[src/rtl/id_pkg.sv]
// Shared constants and types for the instruction decode stage.
package id_pkg;

  localparam int REG_W = 4;
  localparam int IMM_W = 16;
  localparam int OPC_W = 7;

  // Instruction field positions (LSB of each field)
  localparam int OPC_LSB = 25;
  localparam int RD_LSB  = 21;
  localparam int RS1_LSB = 17;
  localparam int RS2_LSB = 13;

  localparam logic [OPC_W-1:0] OPC_NOP = 7'b1100100;
  localparam logic [OPC_W-1:0] OPC_B   = 7'b1100000;

  typedef enum logic [1:0] {
    CLS_ALU_RR  = 2'b00,
    CLS_ALU_IMM = 2'b01,
    CLS_MEM     = 2'b10,
    CLS_CTRL    = 2'b11
  } opc_class_e;

  typedef struct packed {
    logic reg_write;
    logic mem_read;
    logic mem_write;
    logic is_branch;
    logic use_imm;
  } ctrl_t;

  // Class lives in the two most significant opcode bits
  function automatic opc_class_e opc_class(input logic [OPC_W-1:0] opc);
    return opc_class_e'(opc[OPC_W-1 -: 2]);
  endfunction

endpackage

[src/rtl/id_decode_stage_ctrl_decode.sv]
// Purely combinational opcode to control-flag decode.
module id_ctrl_decode
  import id_pkg::*;
#(
  parameter logic [OPC_W-1:0] NOP_OPC = OPC_NOP
) (
  input  logic [OPC_W-1:0] opcode,
  output ctrl_t            ctrl
);

  // Map opcode class (and load/store bit) onto control flags
  always_comb begin
    ctrl = '0;
    unique case (opc_class(opcode))
      CLS_ALU_RR: begin
        ctrl.reg_write = 1'b1;
      end
      CLS_ALU_IMM: begin
        ctrl.reg_write = 1'b1;
        ctrl.use_imm   = 1'b1;
      end
      CLS_MEM: begin
        ctrl.use_imm = 1'b1;
        if (opcode[0]) begin
          ctrl.mem_write = 1'b1;
        end else begin
          ctrl.mem_read  = 1'b1;
          ctrl.reg_write = 1'b1;
        end
      end
      CLS_CTRL: begin
        // NOP lives in the control class but must not look like a branch
        if (opcode != NOP_OPC) begin
          ctrl.is_branch = 1'b1;
          ctrl.use_imm   = 1'b1;
        end
      end
      default: ctrl = '0;
    endcase
  end

endmodule

[src/rtl/id_decode_stage.sv]
// Decode stage: IF/ID latch, field split and flag decode into ID/EX,
// load-use bubble insertion and EXE-redirect squash.
module id_decode_stage #(
  parameter int               REG_W   = id_pkg::REG_W,
  parameter int               IMM_W   = id_pkg::IMM_W,
  parameter logic [6:0]       NOP_OPC = id_pkg::OPC_NOP
) (
  input  logic             clk,
  input  logic             rst,
  input  logic             if_valid,
  input  logic [31:0]      if_pc,
  input  logic [31:0]      if_instr,
  input  logic             exeOverride,
  input  logic             exe_hold,
  output logic             stall_fetch,
  output logic             id_valid,
  output logic [31:0]      id_pc,
  output logic [6:0]       id_opcode,
  output logic [REG_W-1:0] id_rd,
  output logic [REG_W-1:0] id_rs1,
  output logic [REG_W-1:0] id_rs2,
  output logic [31:0]      id_imm,
  output logic             id_reg_write,
  output logic             id_mem_read,
  output logic             id_mem_write,
  output logic             id_is_branch,
  output logic             id_use_imm
);
  import id_pkg::*;

  logic             ifid_valid;
  logic [31:0]      ifid_pc;
  logic [31:0]      ifid_instr;

  logic [6:0]       dec_opc;
  logic [REG_W-1:0] dec_rd;
  logic [REG_W-1:0] dec_rs1;
  logic [REG_W-1:0] dec_rs2;
  logic [31:0]      dec_imm;
  ctrl_t            dec_ctrl;
  opc_class_e       dec_cls;
  logic             reads_rs1;
  logic             reads_rs2;
  logic             hazard;

  assign dec_opc = ifid_instr[OPC_LSB +: 7];
  assign dec_rd  = ifid_instr[RD_LSB  +: REG_W];
  assign dec_rs1 = ifid_instr[RS1_LSB +: REG_W];
  assign dec_rs2 = ifid_instr[RS2_LSB +: REG_W];
  assign dec_imm = {{(32-IMM_W){ifid_instr[IMM_W-1]}}, ifid_instr[IMM_W-1:0]};

  id_ctrl_decode #(
    .NOP_OPC (NOP_OPC)
  ) u_ctrl (
    .opcode (dec_opc),
    .ctrl   (dec_ctrl)
  );

  // Load-use hazard: only sources the instruction really reads count; r0 never does
  always_comb begin
    dec_cls   = opc_class(dec_opc);
    reads_rs1 = (dec_cls != CLS_CTRL);
    reads_rs2 = (dec_cls == CLS_ALU_RR) || dec_ctrl.mem_write;
    hazard    = ifid_valid && id_valid && id_mem_read && (id_rd != '0) &&
                ((reads_rs1 && (dec_rs1 == id_rd)) ||
                 (reads_rs2 && (dec_rs2 == id_rd)));
  end

  // Redirect wins over hold/hazard so fetch can take the new PC at once
  assign stall_fetch = !rst && !exeOverride && (exe_hold || hazard);

  // IF/ID latch: load when fetch is not stalled, squash on redirect
  always_ff @(posedge clk) begin
    if (rst || exeOverride) begin
      ifid_valid <= 1'b0;
      if (rst) begin
        ifid_pc    <= '0;
        ifid_instr <= '0;
      end
    end else if (!stall_fetch) begin
      ifid_valid <= if_valid;
      if (if_valid) begin
        ifid_pc    <= if_pc;
        ifid_instr <= if_instr;
      end
    end
  end

  // ID/EX latch: frozen on hold, bubble on hazard or empty IF/ID
  always_ff @(posedge clk) begin
    if (rst || exeOverride || (!exe_hold && (hazard || !ifid_valid))) begin
      id_valid     <= 1'b0;
      id_pc        <= '0;
      id_opcode    <= '0;
      id_rd        <= '0;
      id_rs1       <= '0;
      id_rs2       <= '0;
      id_imm       <= '0;
      id_reg_write <= 1'b0;
      id_mem_read  <= 1'b0;
      id_mem_write <= 1'b0;
      id_is_branch <= 1'b0;
      id_use_imm   <= 1'b0;
    end else if (!exe_hold) begin
      id_valid     <= 1'b1;
      id_pc        <= ifid_pc;
      id_opcode    <= dec_opc;
      id_rd        <= dec_rd;
      id_rs1       <= dec_rs1;
      id_rs2       <= dec_rs2;
      id_imm       <= dec_imm;
      id_reg_write <= dec_ctrl.reg_write;
      id_mem_read  <= dec_ctrl.mem_read;
      id_mem_write <= dec_ctrl.mem_write;
      id_is_branch <= dec_ctrl.is_branch;
      id_use_imm   <= dec_ctrl.use_imm;
    end
  end

endmodule

[config.mk]
export PLATFORM = ihp-sg13g2
export DESIGN_NAME = id_decode_stage
export DESIGN_NICKNAME = d
export VERILOG_FILES = /design/src/rtl/id_pkg.sv /design/src/rtl/id_decode_stage_ctrl_decode.sv /design/src/rtl/id_decode_stage.sv
export SDC_FILE = /design/constraint.sdc
export NUM_CORES = 1
export LEC_CHECK = 0
export BUFFER_PORTS_ARGS = -buffer_cell sg13g2_buf_2
export CORE_UTILIZATION = 55
export DETAILED_ROUTE_END_ITERATION = 7
export PLACE_DENSITY = 0.93
export SLEW_MARGIN = 20
export SYNTH_ARGS = -nofsm -noshare
export SYNTH_HDL_FRONTEND = slang
export SYNTH_SLANG_ARGS = --single-unit
[constraint.sdc]
create_clock -name clk -period 1.8 [get_ports clk]
set_clock_uncertainty 0.05 [all_clocks]
set_input_delay 0.54 -clock clk [delete_from_list [all_inputs] [get_ports clk]]
set_output_delay 0.54 -clock clk [all_outputs]
set_load 0.03 [all_outputs]
==> results of run 1 <==
-- registers in the layout, summed over array words and instances (netlist names), 4 cells and up --
name / flops
id_pc: 32
id_imm: 13
id_rs2: 4
id_opcode: 7
ifid_pc: 32
ifid_instr: 32
id_rd: 4
id_rs1: 4
-- Yosys cell counts, types with 3 or more instances --
cell and instances:
nor4_2 4, buf_16 11, mux2_1 61, mux2_2 4, nor2_1 65, dfrbpq_1 135
buf_8 5, o21ai_1 70, nand3_1 7, nand2b_1 4, nor2b_1 67, xnor2_1 7
inv_1 64, nand2_1 73, buf_1 42, and2_1 3
-- metrics by stage --
stage | setup TNS, ns | std cells | worst slack [ns] | hold slack [ns] | cell area [µm²]
floorplan | 0 | 766 | 0.166 | 0.229 | 12700
global placement | 0 | 929 | 0.0966 | 0.221 | 13800
detailed placement | 0 | 929 | 0.0650 | 0.226 | 13800
CTS | -0.111 | 996 | -0.111 | 0.233 | 15400
global route | -0.305 | 999 | -0.164 | 0.245 | 15500
finish | -0.0768 | 999 | -0.0768 | 0.232 | 15500
-- cell families after synthesis --
family / synth area share, %
compound gates: 5.41
xor+xnor: 0.866
buf+inv: 10.9
flops: 56.4
mux: 10.1
other cells: 0.0618
simple gates: 16.3
-- report_power, final --
group          switching, mW  internal, mW  total (mW)
registers             0.0117          4.13        4.14
clock network           1.07          2.64        3.71
logic                  0.164         0.152       0.316
-- cell usage in the layout (no fill, tap or decap) --
cell / instances
mux2_1: 61
dfrbpq_2: 4
nor2b_2: 1
nor2b_1: 66
mux2_2: 4
nor4_2: 4
nand2b_1: 4
xnor2_1: 7
buf_16: 16
or3_2: 1
tiehi: 135
nand2_1: 73
buf_1: 57
or4_1: 1
buf_8: 40
dfrbpq_1: 131
nor3_2: 1
nand3_1: 7
nor3_1: 1
buf_2: 169
or2_1: 1
o21ai_1: 70
nand4_1: 2
buf_4: 3
inv_1: 71
and2_1: 3
nor2_1: 65
nand2_2: 1
-- metal layers --
metal   routed length [µm]  track usage [%]  vias up
Metal1                   -                -     2693
Metal2               13900             26.9     2179
Metal3                9070             13.4      111
Metal4                 761            0.586        0
Metal5                   0                0        -
-- tightest hold or removal path, stage by stage, from the launching register on --
cell	delay, ns
dfrbpq_1	0.17
nand2_1	0.04
o21ai_1	0.04
-- path summary, 6_finish.rpt --
check	startpoint	endpoint	slack [ns]	depth (start not counted)
max	id_rd[3]	stall_fetch	-0.08	6
min	id_imm[2]	id_imm[2]	0.23	2
max reg2reg	id_rd[3]	ifid_pc[9]	0.11	10
min reg2reg	id_imm[2]	id_imm[2]	0.23	2
-- final cells by class --
class,count,area [µm²],share of cell area (%)
Clock inverter,7,38.1,0.246
Tie cell,135,980,6.32
Inverter,64,348,2.25
Sequential cell,135,6620,42.7
Multi-Input combinational cell,373,3850,24.8
Timing Repair Buffer,236,2160,13.9
Clock buffer,49,1500,9.71
-- what timing repair did --
item                                   in CTS  in global routing
pin swaps                                   5                  5
setup buffers                              11                  3
resized for setup                           5                  4
endpoints found under the hold margin       0                  0
setup endpoints to repair                   1                  7
==> PnR_summary.wiki, run 1 <==
{| class="wikitable"
! Metric !! Value
|-
| Outcome || finished, violations left
|-
| Violations in the final reports || fanout limit, setup timing
|-
| Number of remaining DRC errors || 0
|-
| Syn Inst Count || 632
|-
| Pre-Repair DR Iteration Count || 4
|-
| Clock tree from TritonCTS || built
|-
| CP Data Arrival Time || 1.29 ns
|-
| Worst slew margin relative to its limit || 92.0%
|-
| Worst hold path class || reg2reg
|-
| Via count of the first global-routing pass || 5298
|-
| Average detailed-routed wire length per instance || 23.7 µm
|-
| # rows || 38
|-
| Buffers and inverters on the worst path || 1
|-
| Most frequently used flop master after synthesis || dfrbpq_1
|-
| Fraction of post-synthesis cell area in the top cell type by area || 56.4%
|-
| Area of the mapped netlist || 0.0117 mm²
|-
| Final-report setup violation count || 1
|-
| CTS Hold Bufs || 0
|-
| Antenna diodes || 0
|-
| Category of the worst setup path launch point || register
|-
| Cell-by-cell listing of the critical path || xnor2_1 -> nand3_1 -> nor4_2 -> nor3_2 -> nor2b_2 -> buf_8
|-
| Number of DRC markers in iteration 0 || 234
|-
| Final worst-path cycle share || 104%
|-
| ANT nets after route || 0
|-
| Total Power Consumption || 8.17 mW
|-
| Area overhead of the layout relative to synthesis || 32.0%
|-
| Fraction of final layout cells with drive strength greater than 1 || 24.4%
|-
| Max frequency || 533 MHz
|-
| GRT Total Usage || 9.80%
|-
| Unrepaired setup endpoints after global routing || true
|-
| P_leak || 462 nW
|-
| Req. time, crit path || 1.21 ns
|-
| Worst voltage drop across the vdd grid || 0.00817 V
|-
| Longest Clk Path Bufs || 3
|-
| Clock Latency Late Sink || 0.37 ns
|-
| CP peak stage delay || 0.21 ns
|-
| Quantity of I/O buffers inserted on ports || 158
|-
| Power per cell area || 527 mW/mm²
|-
| Wire length of the first global-routing pass || 36600 µm
|-
| DPL Wire Length || 17600 µm
|-
| Placer Congestion || 0.526
|-
| Maximum number of pins on one net before global-route repair || 17
|-
| Number of antenna violations at the first check in global routing || 0
|-
| Minimum clock period || 1.88 ns
|-
| Worst path slowest cell || dfrbpq_2
|-
| H-tree levels || 5
|-
| Class of the most critical setup path || reg2out
|-
| Die extent in x || 181 µm
|-
| Via density per instance || 4.99
|-
| Post-Route WL || 23700 µm
|-
| Number of top-level design ports || 159
|-
| Max-Cap Viols || 0
|-
| Kind of end point of the critical path || output pin
|-
| Die boundary height || 181 µm
|-
| Clock sinks || 135
|-
| Cell family contributing the most delay on the critical path || simple AND/OR/NAND/NOR gates
|-
| Transition time at the pin with the least slew margin || 0.201 ns
|-
| Ys Warns || 1
|-
| Sum of overflow across all layers after global routing || 0
|-
| Fill cell count || 871
|-
| CTS root buf || buf_8
|-
| Well-tap cell count || 0
|-
| Initial core utilization || 56.2%
|-
| Endpoints failing hold || 0
|-
| Worst-path clk slew || 0.02 ns
|-
| Count of distinct cell types in the synthesized netlist || 24
|-
| Yosys top cell by area || dfrbpq_1
|-
| Post-Synthesis Mean Instance Area || 18.6 µm²
|-
| Core occupancy in the finished layout || 74.2%
|-
| Leading cell types by total area after synthesis || dfrbpq_1 (56%), mux2_1 (9.4%), o21ai_1 (5.4%)
|-
| Total via count after detailed routing || 4983
|-
| Flip-flop and latch count after synthesis || 135
|-
| Share of the yosys chip area belonging to registers || 56.4%
|-
| Number of max-fanout violations in the final report || 1
|-
| Full die area || 0.0328 mm²
|-
| Standard cell core area || 0.0209 mm²
|-
| Max FO, Critical Path || 4
|-
| Number of CTS-inserted buffers || 49
|-
| Pins Over Slew Limit || 0
|-
| Least setup slack across all paths after layout || -0.0768 ns
|-
| Total number of nets in the final design || 1063
|}
Note: power is estimated with default switching activity, not from simulation.
==> inputs of run 2 (changes only) <==
--- a/config.mk
+++ b/config.mk
@@ -5,10 +5,11 @@
 export SDC_FILE = /design/constraint.sdc
 export NUM_CORES = 1
 export LEC_CHECK = 0
+export ABC_AREA = 1
 export BUFFER_PORTS_ARGS = -buffer_cell sg13g2_buf_2
-export CORE_UTILIZATION = 55
+export CORE_UTILIZATION = 54
 export DETAILED_ROUTE_END_ITERATION = 7
-export PLACE_DENSITY = 0.93
+export PLACE_DENSITY = 0.91
 export SLEW_MARGIN = 20
 export SYNTH_ARGS = -nofsm -noshare
 export SYNTH_HDL_FRONTEND = slang
==> run 2 against run 1 <==
Compared with the run above: largest power group unchanged; count of clock-buffer cells in the layout did not move; the run still ends with fanout limit, setup timing unresolved; highest routed layer unchanged; synthesized cell count rose by 6.0%; register-to-register slack improved by 0.02 ns.
==> PnR_summary.wiki, run 2 <==
{| class="wikitable"
! Metric !! Value
|-
| Final-report setup violation count || 1 (unchanged)
|-
| Synth top cells by count || dfrbpq_1 (135), nand2_1 (75), nor2_1 (71) (was dfrbpq_1 (135), nand2_1 (73), o21ai_1 (70))
|-
| Ys Warns || 1 (unchanged)
|-
| Antenna diodes || 0 (unchanged)
|-
| Register-to-register setup slack || 0.13 ns (was 0.11 ns)
|-
| Most instantiated library cell after synthesis || dfrbpq_1 (unchanged)
|-
| Max-Cap Viols || 0 (unchanged)
|-
| Post-synthesis compound-gate area fraction || 5.87% (was 5.41%)
|-
| Clock tree from TritonCTS || built (unchanged)
|-
| Yosys top cell by area || dfrbpq_1 (unchanged)
|-
| Share of the yosys chip area belonging to registers || 57.1% (was 56.4%)
|-
| Clock Latency Late Sink || 0.37 ns (about the same)
|-
| Max frequency || 553 MHz (was 533 MHz)
|-
| Post-placement cell count || 987 (was 929)
|-
| Pre-Repair DR Iteration Count || 4 (unchanged)
|-
| Outcome || finished, violations left (unchanged)
|-
| ANT nets after route || 0 (unchanged)
|-
| Total via count after detailed routing || 5729 (was 4983)
|-
| Number of antenna violations at the first check in global routing || 0 (unchanged)
|-
| Kind of end point of the critical path || output pin (unchanged)
|-
| Xor and xnor fraction of the mapped netlist area || 0.877% (was 0.866%)
|-
| Worst hold path class || reg2reg (unchanged)
|-
| CP Data Arrival Time || 1.22 ns (was 1.29 ns)
|-
| Unrepaired setup endpoints after global routing || true (unchanged)
|-
| Post-Route WL || 25000 µm (was 23700 µm)
|-
| Worst-path clk slew || 0.02 ns (about the same)
|-
| Number of top-level design ports || 159 (unchanged)
|-
| Full die area || 0.0329 mm² (was 0.0328 mm²)
|-
| Class of the most critical setup path || reg2out (unchanged)
|-
| Fraction of post-synthesis cell area in the top cell type by area || 57.1% (was 56.4%)
|-
| GRT Total Usage || 10.1% (was 9.80%)
|-
| Final worst-path cycle share || 100% (was 104%)
|-
| Pins Over Slew Limit || 0 (unchanged)
|-
| Fraction of final layout cells with drive strength greater than 1 || 23.7% (was 24.4%)
|-
| Core occupancy in the finished layout || 74.3% (was 74.2%)
|-
| H-tree levels || 5 (unchanged)
|-
| Leading cell types by total area after synthesis || dfrbpq_1 (57%), nand4_1 (6.0%), nand3_1 (5.5%) (was dfrbpq_1 (56%), mux2_1 (9.4%), o21ai_1 (5.4%))
|-
| Number of remaining DRC errors || 0 (unchanged)
|-
| Placer Congestion || 0.557 (was 0.526)
|-
| Setup slack after placement || 0.151 ns (was 0.0650 ns)
|-
| Most common cell after layout, fill and taps aside || buf_2 (unchanged)
|-
| Wire length of the first global-routing pass || 38300 µm (was 36600 µm)
|-
| Violations in the final reports || fanout limit, setup timing (unchanged)
|-
| Mux contribution to synthesized area || 0% (was 10.1%)
|-
| Die extent in x || 181 µm (about the same)
|-
| CTS root buf || buf_8 (unchanged)
|-
| CTS Hold Bufs || 0 (unchanged)
|-
| Endpoints failing hold || 0 (unchanged)
|-
| Max FO, Critical Path || 3 (was 4)
|-
| Number of max-fanout violations in the final report || 1 (unchanged)
|-
| Non-filler instance count after layout || 1057 (was 999)
|-
| Power per cell area || 537 mW/mm² (was 527 mW/mm²)
|-
| Number of CTS-inserted buffers || 49 (unchanged)
|-
| Via count of the first global-routing pass || 5635 (was 5298)
|-
| Standard cell core area || 0.0210 mm² (was 0.0209 mm²)
|-
| Fill cell count || 880 (was 871)
|-
| Worst voltage drop across the vdd grid || 0.00526 V (was 0.00817 V)
|-
| Well-tap cell count || 0 (unchanged)
|-
| Area overhead of the layout relative to synthesis || 34.4% (was 32.0%)
|-
| Sum of overflow across all layers after global routing || 0 (unchanged)
|-
| Simple-Gate Fraction of Synth Area || 27.0% (was 16.3%)
|-
| Initial core utilization || 55.3% (was 56.2%)
|-
| Most frequent cells in the layout || buf_2 (173), tiehi (135), dfrbpq_1 (127) (was buf_2 (169), tiehi (135), dfrbpq_1 (131))
|-
| Syn Inst Count || 670 (was 632)
|-
| Quantity of I/O buffers inserted on ports || 158 (unchanged)
|-
| Total number of nets in the final design || 1121 (was 1063)
|-
| Average detailed-routed wire length per instance || 23.7 µm (about the same)
|-
| Category of the worst setup path launch point || register (unchanged)
|-
| Transition time at the pin with the least slew margin || 0.308 ns (was 0.201 ns)
|-
| Flip-flop and latch count after synthesis || 135 (unchanged)
|-
| Least setup slack across all paths after layout || -0.00675 ns (was -0.0768 ns)
|-
| Count of distinct cell types in the synthesized netlist || 23 (was 24)
|-
| Area of the mapped netlist || 0.0116 mm² (was 0.0117 mm²)
|-
| Req. time, crit path || 1.21 ns (about the same)
|-
| DPL Wire Length || 18500 µm (was 17600 µm)
|-
| Largest family of logic cells by synthesized area || simple AND/OR/NAND/NOR gates (unchanged)
|-
| Minimum clock period || 1.81 ns (was 1.88 ns)
|-
| Post-Synthesis Mean Instance Area || 17.3 µm² (was 18.6 µm²)
|-
| Longest Clk Path Bufs || 3 (unchanged)
|-
| Maximum number of pins on one net before global-route repair || 17 (unchanged)
|-
| Die boundary height || 181 µm (about the same)
|-
| Clock sinks || 135 (unchanged)
|-
| Number of DRC markers in iteration 0 || 368 (was 234)
|-
| Worst slew margin relative to its limit || 87.7% (was 92.0%)
|-
| Via density per instance || 5.42 (was 4.99)
|-
| Top Registers || id_pc (32), ifid_instr (32), ifid_pc (32) (unchanged)
|-
| Most frequently used flop master after synthesis || dfrbpq_1 (unchanged)
|-
| P_leak || 459 nW (was 462 nW)
|-
| # rows || 38 (unchanged)
|}
[run 2: cell count changes after synthesis, sizes merged, moves of 6 or more]
cell,delta
mux2,-65
nand4,+62
nor2b,-57
buf,+17
nand3,+63
inv,-48
nand2b,+55
a21oi,+6
nor2,+8
nand2,+6
[run 2: cell type report]
cell class | count | area [µm²] | share of cell area (%)
Sequential cell | 135 | 6630 | 42.6
Multi-Input combinational cell | 442 | 3920 | 25.2
Timing Repair Buffer | 273 | 2390 | 15.4
Clock buffer | 49 | 1500 | 9.66
Tie cell | 135 | 980 | 6.30
Inverter | 16 | 103 | 0.664
Clock inverter | 7 | 38.1 | 0.245
[run 2: critical path, cell delays in order (launching register included)]
cell and delay (ns):
dfrbpq_2 0.20, buf_1 0.09, nor2_1 0.05, a21oi_1 0.08, nand3_1 0.10, inv_2 0.05, nand2_2 0.07, nand2_2 0.04
nand2_2 0.06, inv_2 0.04, buf_8 0.08
[run 2: power breakdown]
group          internal [mW]  switching, mW  total [mW]
clock                   2.64           1.10        3.74
combinational          0.163          0.261       0.424
sequential              4.17         0.0309        4.20
total                   6.97           1.39        8.36
[run 2: metrics by stage]
stage          area, µm²  hold slack, ns   TNS, ns  power [mW]
3_3_place_gp       13800           0.229         0        4.61
6_report           15600           0.240  -0.00675        8.36
2_1_floorplan      12600           0.217         0        4.50
4_1_cts            15500           0.239  -0.00199        8.37
5_1_grt            15600           0.253    -0.115        8.57
3_5_place_dp       13900           0.231         0        4.63
[run 2: cells by family (layout without fill, tap and decap cells)]
group                     count (synthesis)  count (layout)
and+or+nand+nor                         360             360
DFF                                     135             135
buffers and inverters                    92             345
AOI/OAI and AO/OA                        75              75
xor gates and xnor gates                  7               7
other                                     1             135
[run 2: path summary, 6_finish.rpt]
kind / startpoint / cells after the start / end
hold / removal: ifid_pc[26] / 2 / ifid_pc[26]
hold reg to reg: ifid_pc[26] / 2 / ifid_pc[26]
setup / recovery: id_rd[1] / 10 / stall_fetch
setup reg to reg: ifid_instr[31] / 13 / ifid_instr[22]
[run 2: what timing repair did]
| item | CTS | global route |
|---|---|---|
| setup buffers | 9 | 6 |
| pin swaps | 4 | 2 |
| endpoints found under the setup margin | 1 | 43 |
| gates resized for setup | 11 | 12 |
| hold endpoints to repair | 0 | 0 |
[run 2: routing by layer]
layer,GRT usage [%],wire length (µm),vias to the layer above
Metal5,0,0,-
Metal4,0.123,1130,0
Metal3,15.3,10500,207
Metal2,26.3,13400,2526
Metal1,-,-,2996
==> inputs of run 3 (changes only) <==
--- a/config.mk
+++ b/config.mk
@@ -10,6 +10,7 @@
 export CORE_UTILIZATION = 54
 export DETAILED_ROUTE_END_ITERATION = 7
 export PLACE_DENSITY = 0.91
+export REMOVE_ABC_BUFFERS = 1
 export SLEW_MARGIN = 20
 export SYNTH_ARGS = -nofsm -noshare
 export SYNTH_HDL_FRONTEND = slang
==> run 3 against run 2 <==
Compared with the run above: the run still ends with fanout limit, setup timing unresolved; sequential share of layout area grew 0.28 points; total power is essentially flat; register-to-register slack gained 0.04 ns; wire length shrank 0.65%; design area shrank 0.70%; worst hold slack gained 0.00078 ns; via count shrank 4.1%; first-iteration DRC count shrank 11%; count of clock-buffer cells in the layout is the same; final cell count shrank 0.95%; critical path type unchanged; critical path depth is the same.
==> PnR_summary.wiki, run 3 (same netlist as run 2, synthesis figures left out) <==
{| class="wikitable"
! Metric !! Value
|-
| Initial core utilization || 55.3% (unchanged)
|-
| Fill cell count || 948 (was 880)
|-
| Sum of negative setup slack || -0.0209 ns (was -0.00675 ns)
|-
| Maximum number of pins on one net before global-route repair || 17 (unchanged)
|-
| Most frequent cells in the layout || buf_2 (174), tiehi (135), dfrbpq_1 (129) (was buf_2 (173), tiehi (135), dfrbpq_1 (127))
|-
| Final design area excluding fillers || 0.0155 mm² (was 0.0156 mm²)
|-
| Pre-Repair DR Iteration Count || 5 (was 4)
|-
| Clock network fraction of design power || 44.7% (about the same)
|-
| Longest Clk Path Bufs || 3 (unchanged)
|-
| Number of DRC markers in iteration 0 || 328 (was 368)
|-
| CP Data Arrival Time || 1.23 ns (was 1.22 ns)
|-
| Cell area reported after detailed placement || 0.0138 mm² (was 0.0139 mm²)
|-
| Most common cell after layout, fill and taps aside || buf_2 (unchanged)
|-
| Well-tap cell count || 0 (unchanged)
|-
| GRT Total Usage || 10.1% (about the same)
|-
| Internal power || 6.97 mW (about the same)
|-
| Req. time, crit path || 1.21 ns (about the same)
|-
| P_leak || 451 nW (was 459 nW)
|-
| Number of remaining DRC errors || 0 (unchanged)
|-
| Worst voltage drop across the vdd grid || 0.0159 V (was 0.00526 V)
|-
| Wire length of the first global-routing pass || 38300 µm (about the same)
|-
| Final worst-path cycle share || 101% (was 100%)
|-
| Sum of overflow across all layers after global routing || 0 (unchanged)
|-
| Minimum clock period || 1.82 ns (was 1.81 ns)
|-
| Number of max-fanout violations in the final report || 1 (unchanged)
|-
| Class of the most critical setup path || reg2out (unchanged)
|-
| Storage cell area || 0.00662 mm² (was 0.00663 mm²)
|-
| Fraction of final layout cells with drive strength greater than 1 || 23.7% (about the same)
|-
| Clock tree from TritonCTS || built (unchanged)
|-
| Pins Over Slew Limit || 0 (unchanged)
|-
| Standard cell core area || 0.0210 mm² (unchanged)
|-
| Quantity of I/O buffers inserted on ports || 158 (unchanged)
|-
| Clock Latency Late Sink || 0.36 ns (was 0.37 ns)
|-
| Number of top-level design ports || 159 (unchanged)
|-
| Least setup slack across all paths after layout || -0.0209 ns (was -0.00675 ns)
|-
| Placer Congestion || 0.554 (was 0.557)
|-
| Area overhead of the layout relative to synthesis || 33.4% (was 34.4%)
|-
| Clock sinks || 135 (unchanged)
|-
| Violations in the final reports || fanout limit, setup timing (unchanged)
|-
| Non-filler instance count after layout || 1047 (was 1057)
|-
| Category of the worst setup path launch point || register (unchanged)
|-
| Outcome || finished, violations left (unchanged)
|-
| Post-Route WL || 24900 µm (was 25000 µm)
|-
| Number of CTS-inserted buffers || 49 (unchanged)
|-
| Top Registers || id_pc (32), ifid_instr (32), ifid_pc (32) (unchanged)
|-
| Die boundary height || 181 µm (unchanged)
|-
| H-tree levels || 5 (unchanged)
|-
| Die extent in x || 181 µm (unchanged)
|-
| Full die area || 0.0329 mm² (unchanged)
|-
| Total number of nets in the final design || 1111 (was 1121)
|-
| Average detailed-routed wire length per instance || 23.8 µm (was 23.7 µm)
|-
| Switching power || 1.38 mW (was 1.39 mW)
|-
| DPL Wire Length || 18500 µm (about the same)
|-
| Combinational cell fraction of total power || 5.0% (was 5.1%)
|-
| Unrepaired setup endpoints after global routing || true (unchanged)
|-
| Setup slack after placement || 0.131 ns (was 0.151 ns)
|-
| Area of combinational cells with multiple inputs || 0.00393 mm² (was 0.00392 mm²)
|-
| Via density per instance || 5.25 (was 5.42)
|-
| Portion of total power attributed to sequential cells || 50.3% (was 50.2%)
|-
| ANT nets after route || 0 (unchanged)
|-
| CTS root buf || buf_8 (unchanged)
|-
| Total via count after detailed routing || 5494 (was 5729)
|-
| Power per cell area || 540 mW/mm² (was 537 mW/mm²)
|-
| Post-placement cell count || 982 (was 987)
|-
| Total Power Consumption || 8.35 mW (was 8.36 mW)
|-
| Max-Cap Viols || 0 (unchanged)
|-
| Max frequency || 549 MHz (was 553 MHz)
|-
| Max FO, Critical Path || 4 (was 3)
|-
| Final-report setup violation count || 1 (unchanged)
|-
| Worst slew margin relative to its limit || 87.1% (was 87.7%)
|-
| Transition time at the pin with the least slew margin || 0.324 ns (was 0.308 ns)
|-
| Kind of end point of the critical path || output pin (unchanged)
|-
| Number of antenna violations at the first check in global routing || 0 (unchanged)
|-
| Via count of the first global-routing pass || 5631 (was 5635)
|-
| Antenna diodes || 0 (unchanged)
|-
| Worst-path clk slew || 0.02 ns (about the same)
|-
| Endpoints failing hold || 0 (unchanged)
|-
| Switching power share of the total || 16.6% (about the same)
|-
| Worst hold path class || reg2reg (unchanged)
|-
| # rows || 38 (unchanged)
|-
| CTS Hold Bufs || 0 (unchanged)
|}
run 3: cell count changes in the layout (fill, tap and decap cells not counted), sizes merged:
cell / delta
buf: -10
run 3: final timing paths:
| kind | from | to | slack [ns] | cells after the start |
|---|---|---|---|---|
| setup / recovery | id_rd[1] | stall_fetch | -0.02 | 10 |
| hold / removal | ifid_pc[20] | ifid_pc[20] | 0.24 | 2 |
| setup reg to reg | id_rd[2] | ifid_pc[9] | 0.17 | 11 |
| hold reg to reg | ifid_pc[20] | ifid_pc[20] | 0.24 | 2 |
run 3: critical path, cell delays in order (launching register included):
cell and delay (ns):
dfrbpq_2 0.20, buf_1 0.10, nor2_1 0.04, a21oi_1 0.08
nand3_1 0.09, inv_1 0.07, nand2_2 0.07, nand2_2 0.04
nand2_2 0.05, inv_2 0.04, buf_8 0.07
run 3: routing by layer:
metal	global-route usage, %	part of all wire [%]	vias to the layer above	routed length [µm]
Metal4	0.0820	2.0	0	509
Metal2	26.5	55	2430	13600
Metal3	15.2	43	96	10700
Metal1	-	-	2968	-
Metal5	0	0	-	0
run 3: timing repair:
action	4_1_cts	5_1_grt
setup endpoints to repair	1	29
pin swaps	1	4
gates resized for setup	11	8
setup buffers	2	7
run 3: final cells by class:
type / instances / share of cell area, %
timing repair buffer: 263 / 14.8
clock inverter: 7 / 0.247
multi-input combinational: 442 / 25.4
tie: 135 / 6.34
sequential: 135 / 42.9
inverter: 16 / 0.657
clock buffer: 49 / 9.73
run 3: power groups by stage:
stage	clock network, mW	logic (mW)	registers, mW
final	3.73	0.419	4.20
after global routing	3.92	0.462	4.20
after CTS	3.75	0.404	4.20
after detailed placement	0	0.397	4.23
after global placement	0	0.385	4.22
after floorplan	0	0.195	4.25
run 3: per-stage QoR:
| stage | utilization, % | hold slack (ns) |
|---|---|---|
| floorplan | - | 0.218 |
| global placement | 65.8 | 0.227 |
| detailed placement | 65.8 | 0.232 |
| CTS | 73.4 | 0.238 |
| global route | 73.7 | 0.260 |
| finish | 73.7 | 0.241 |
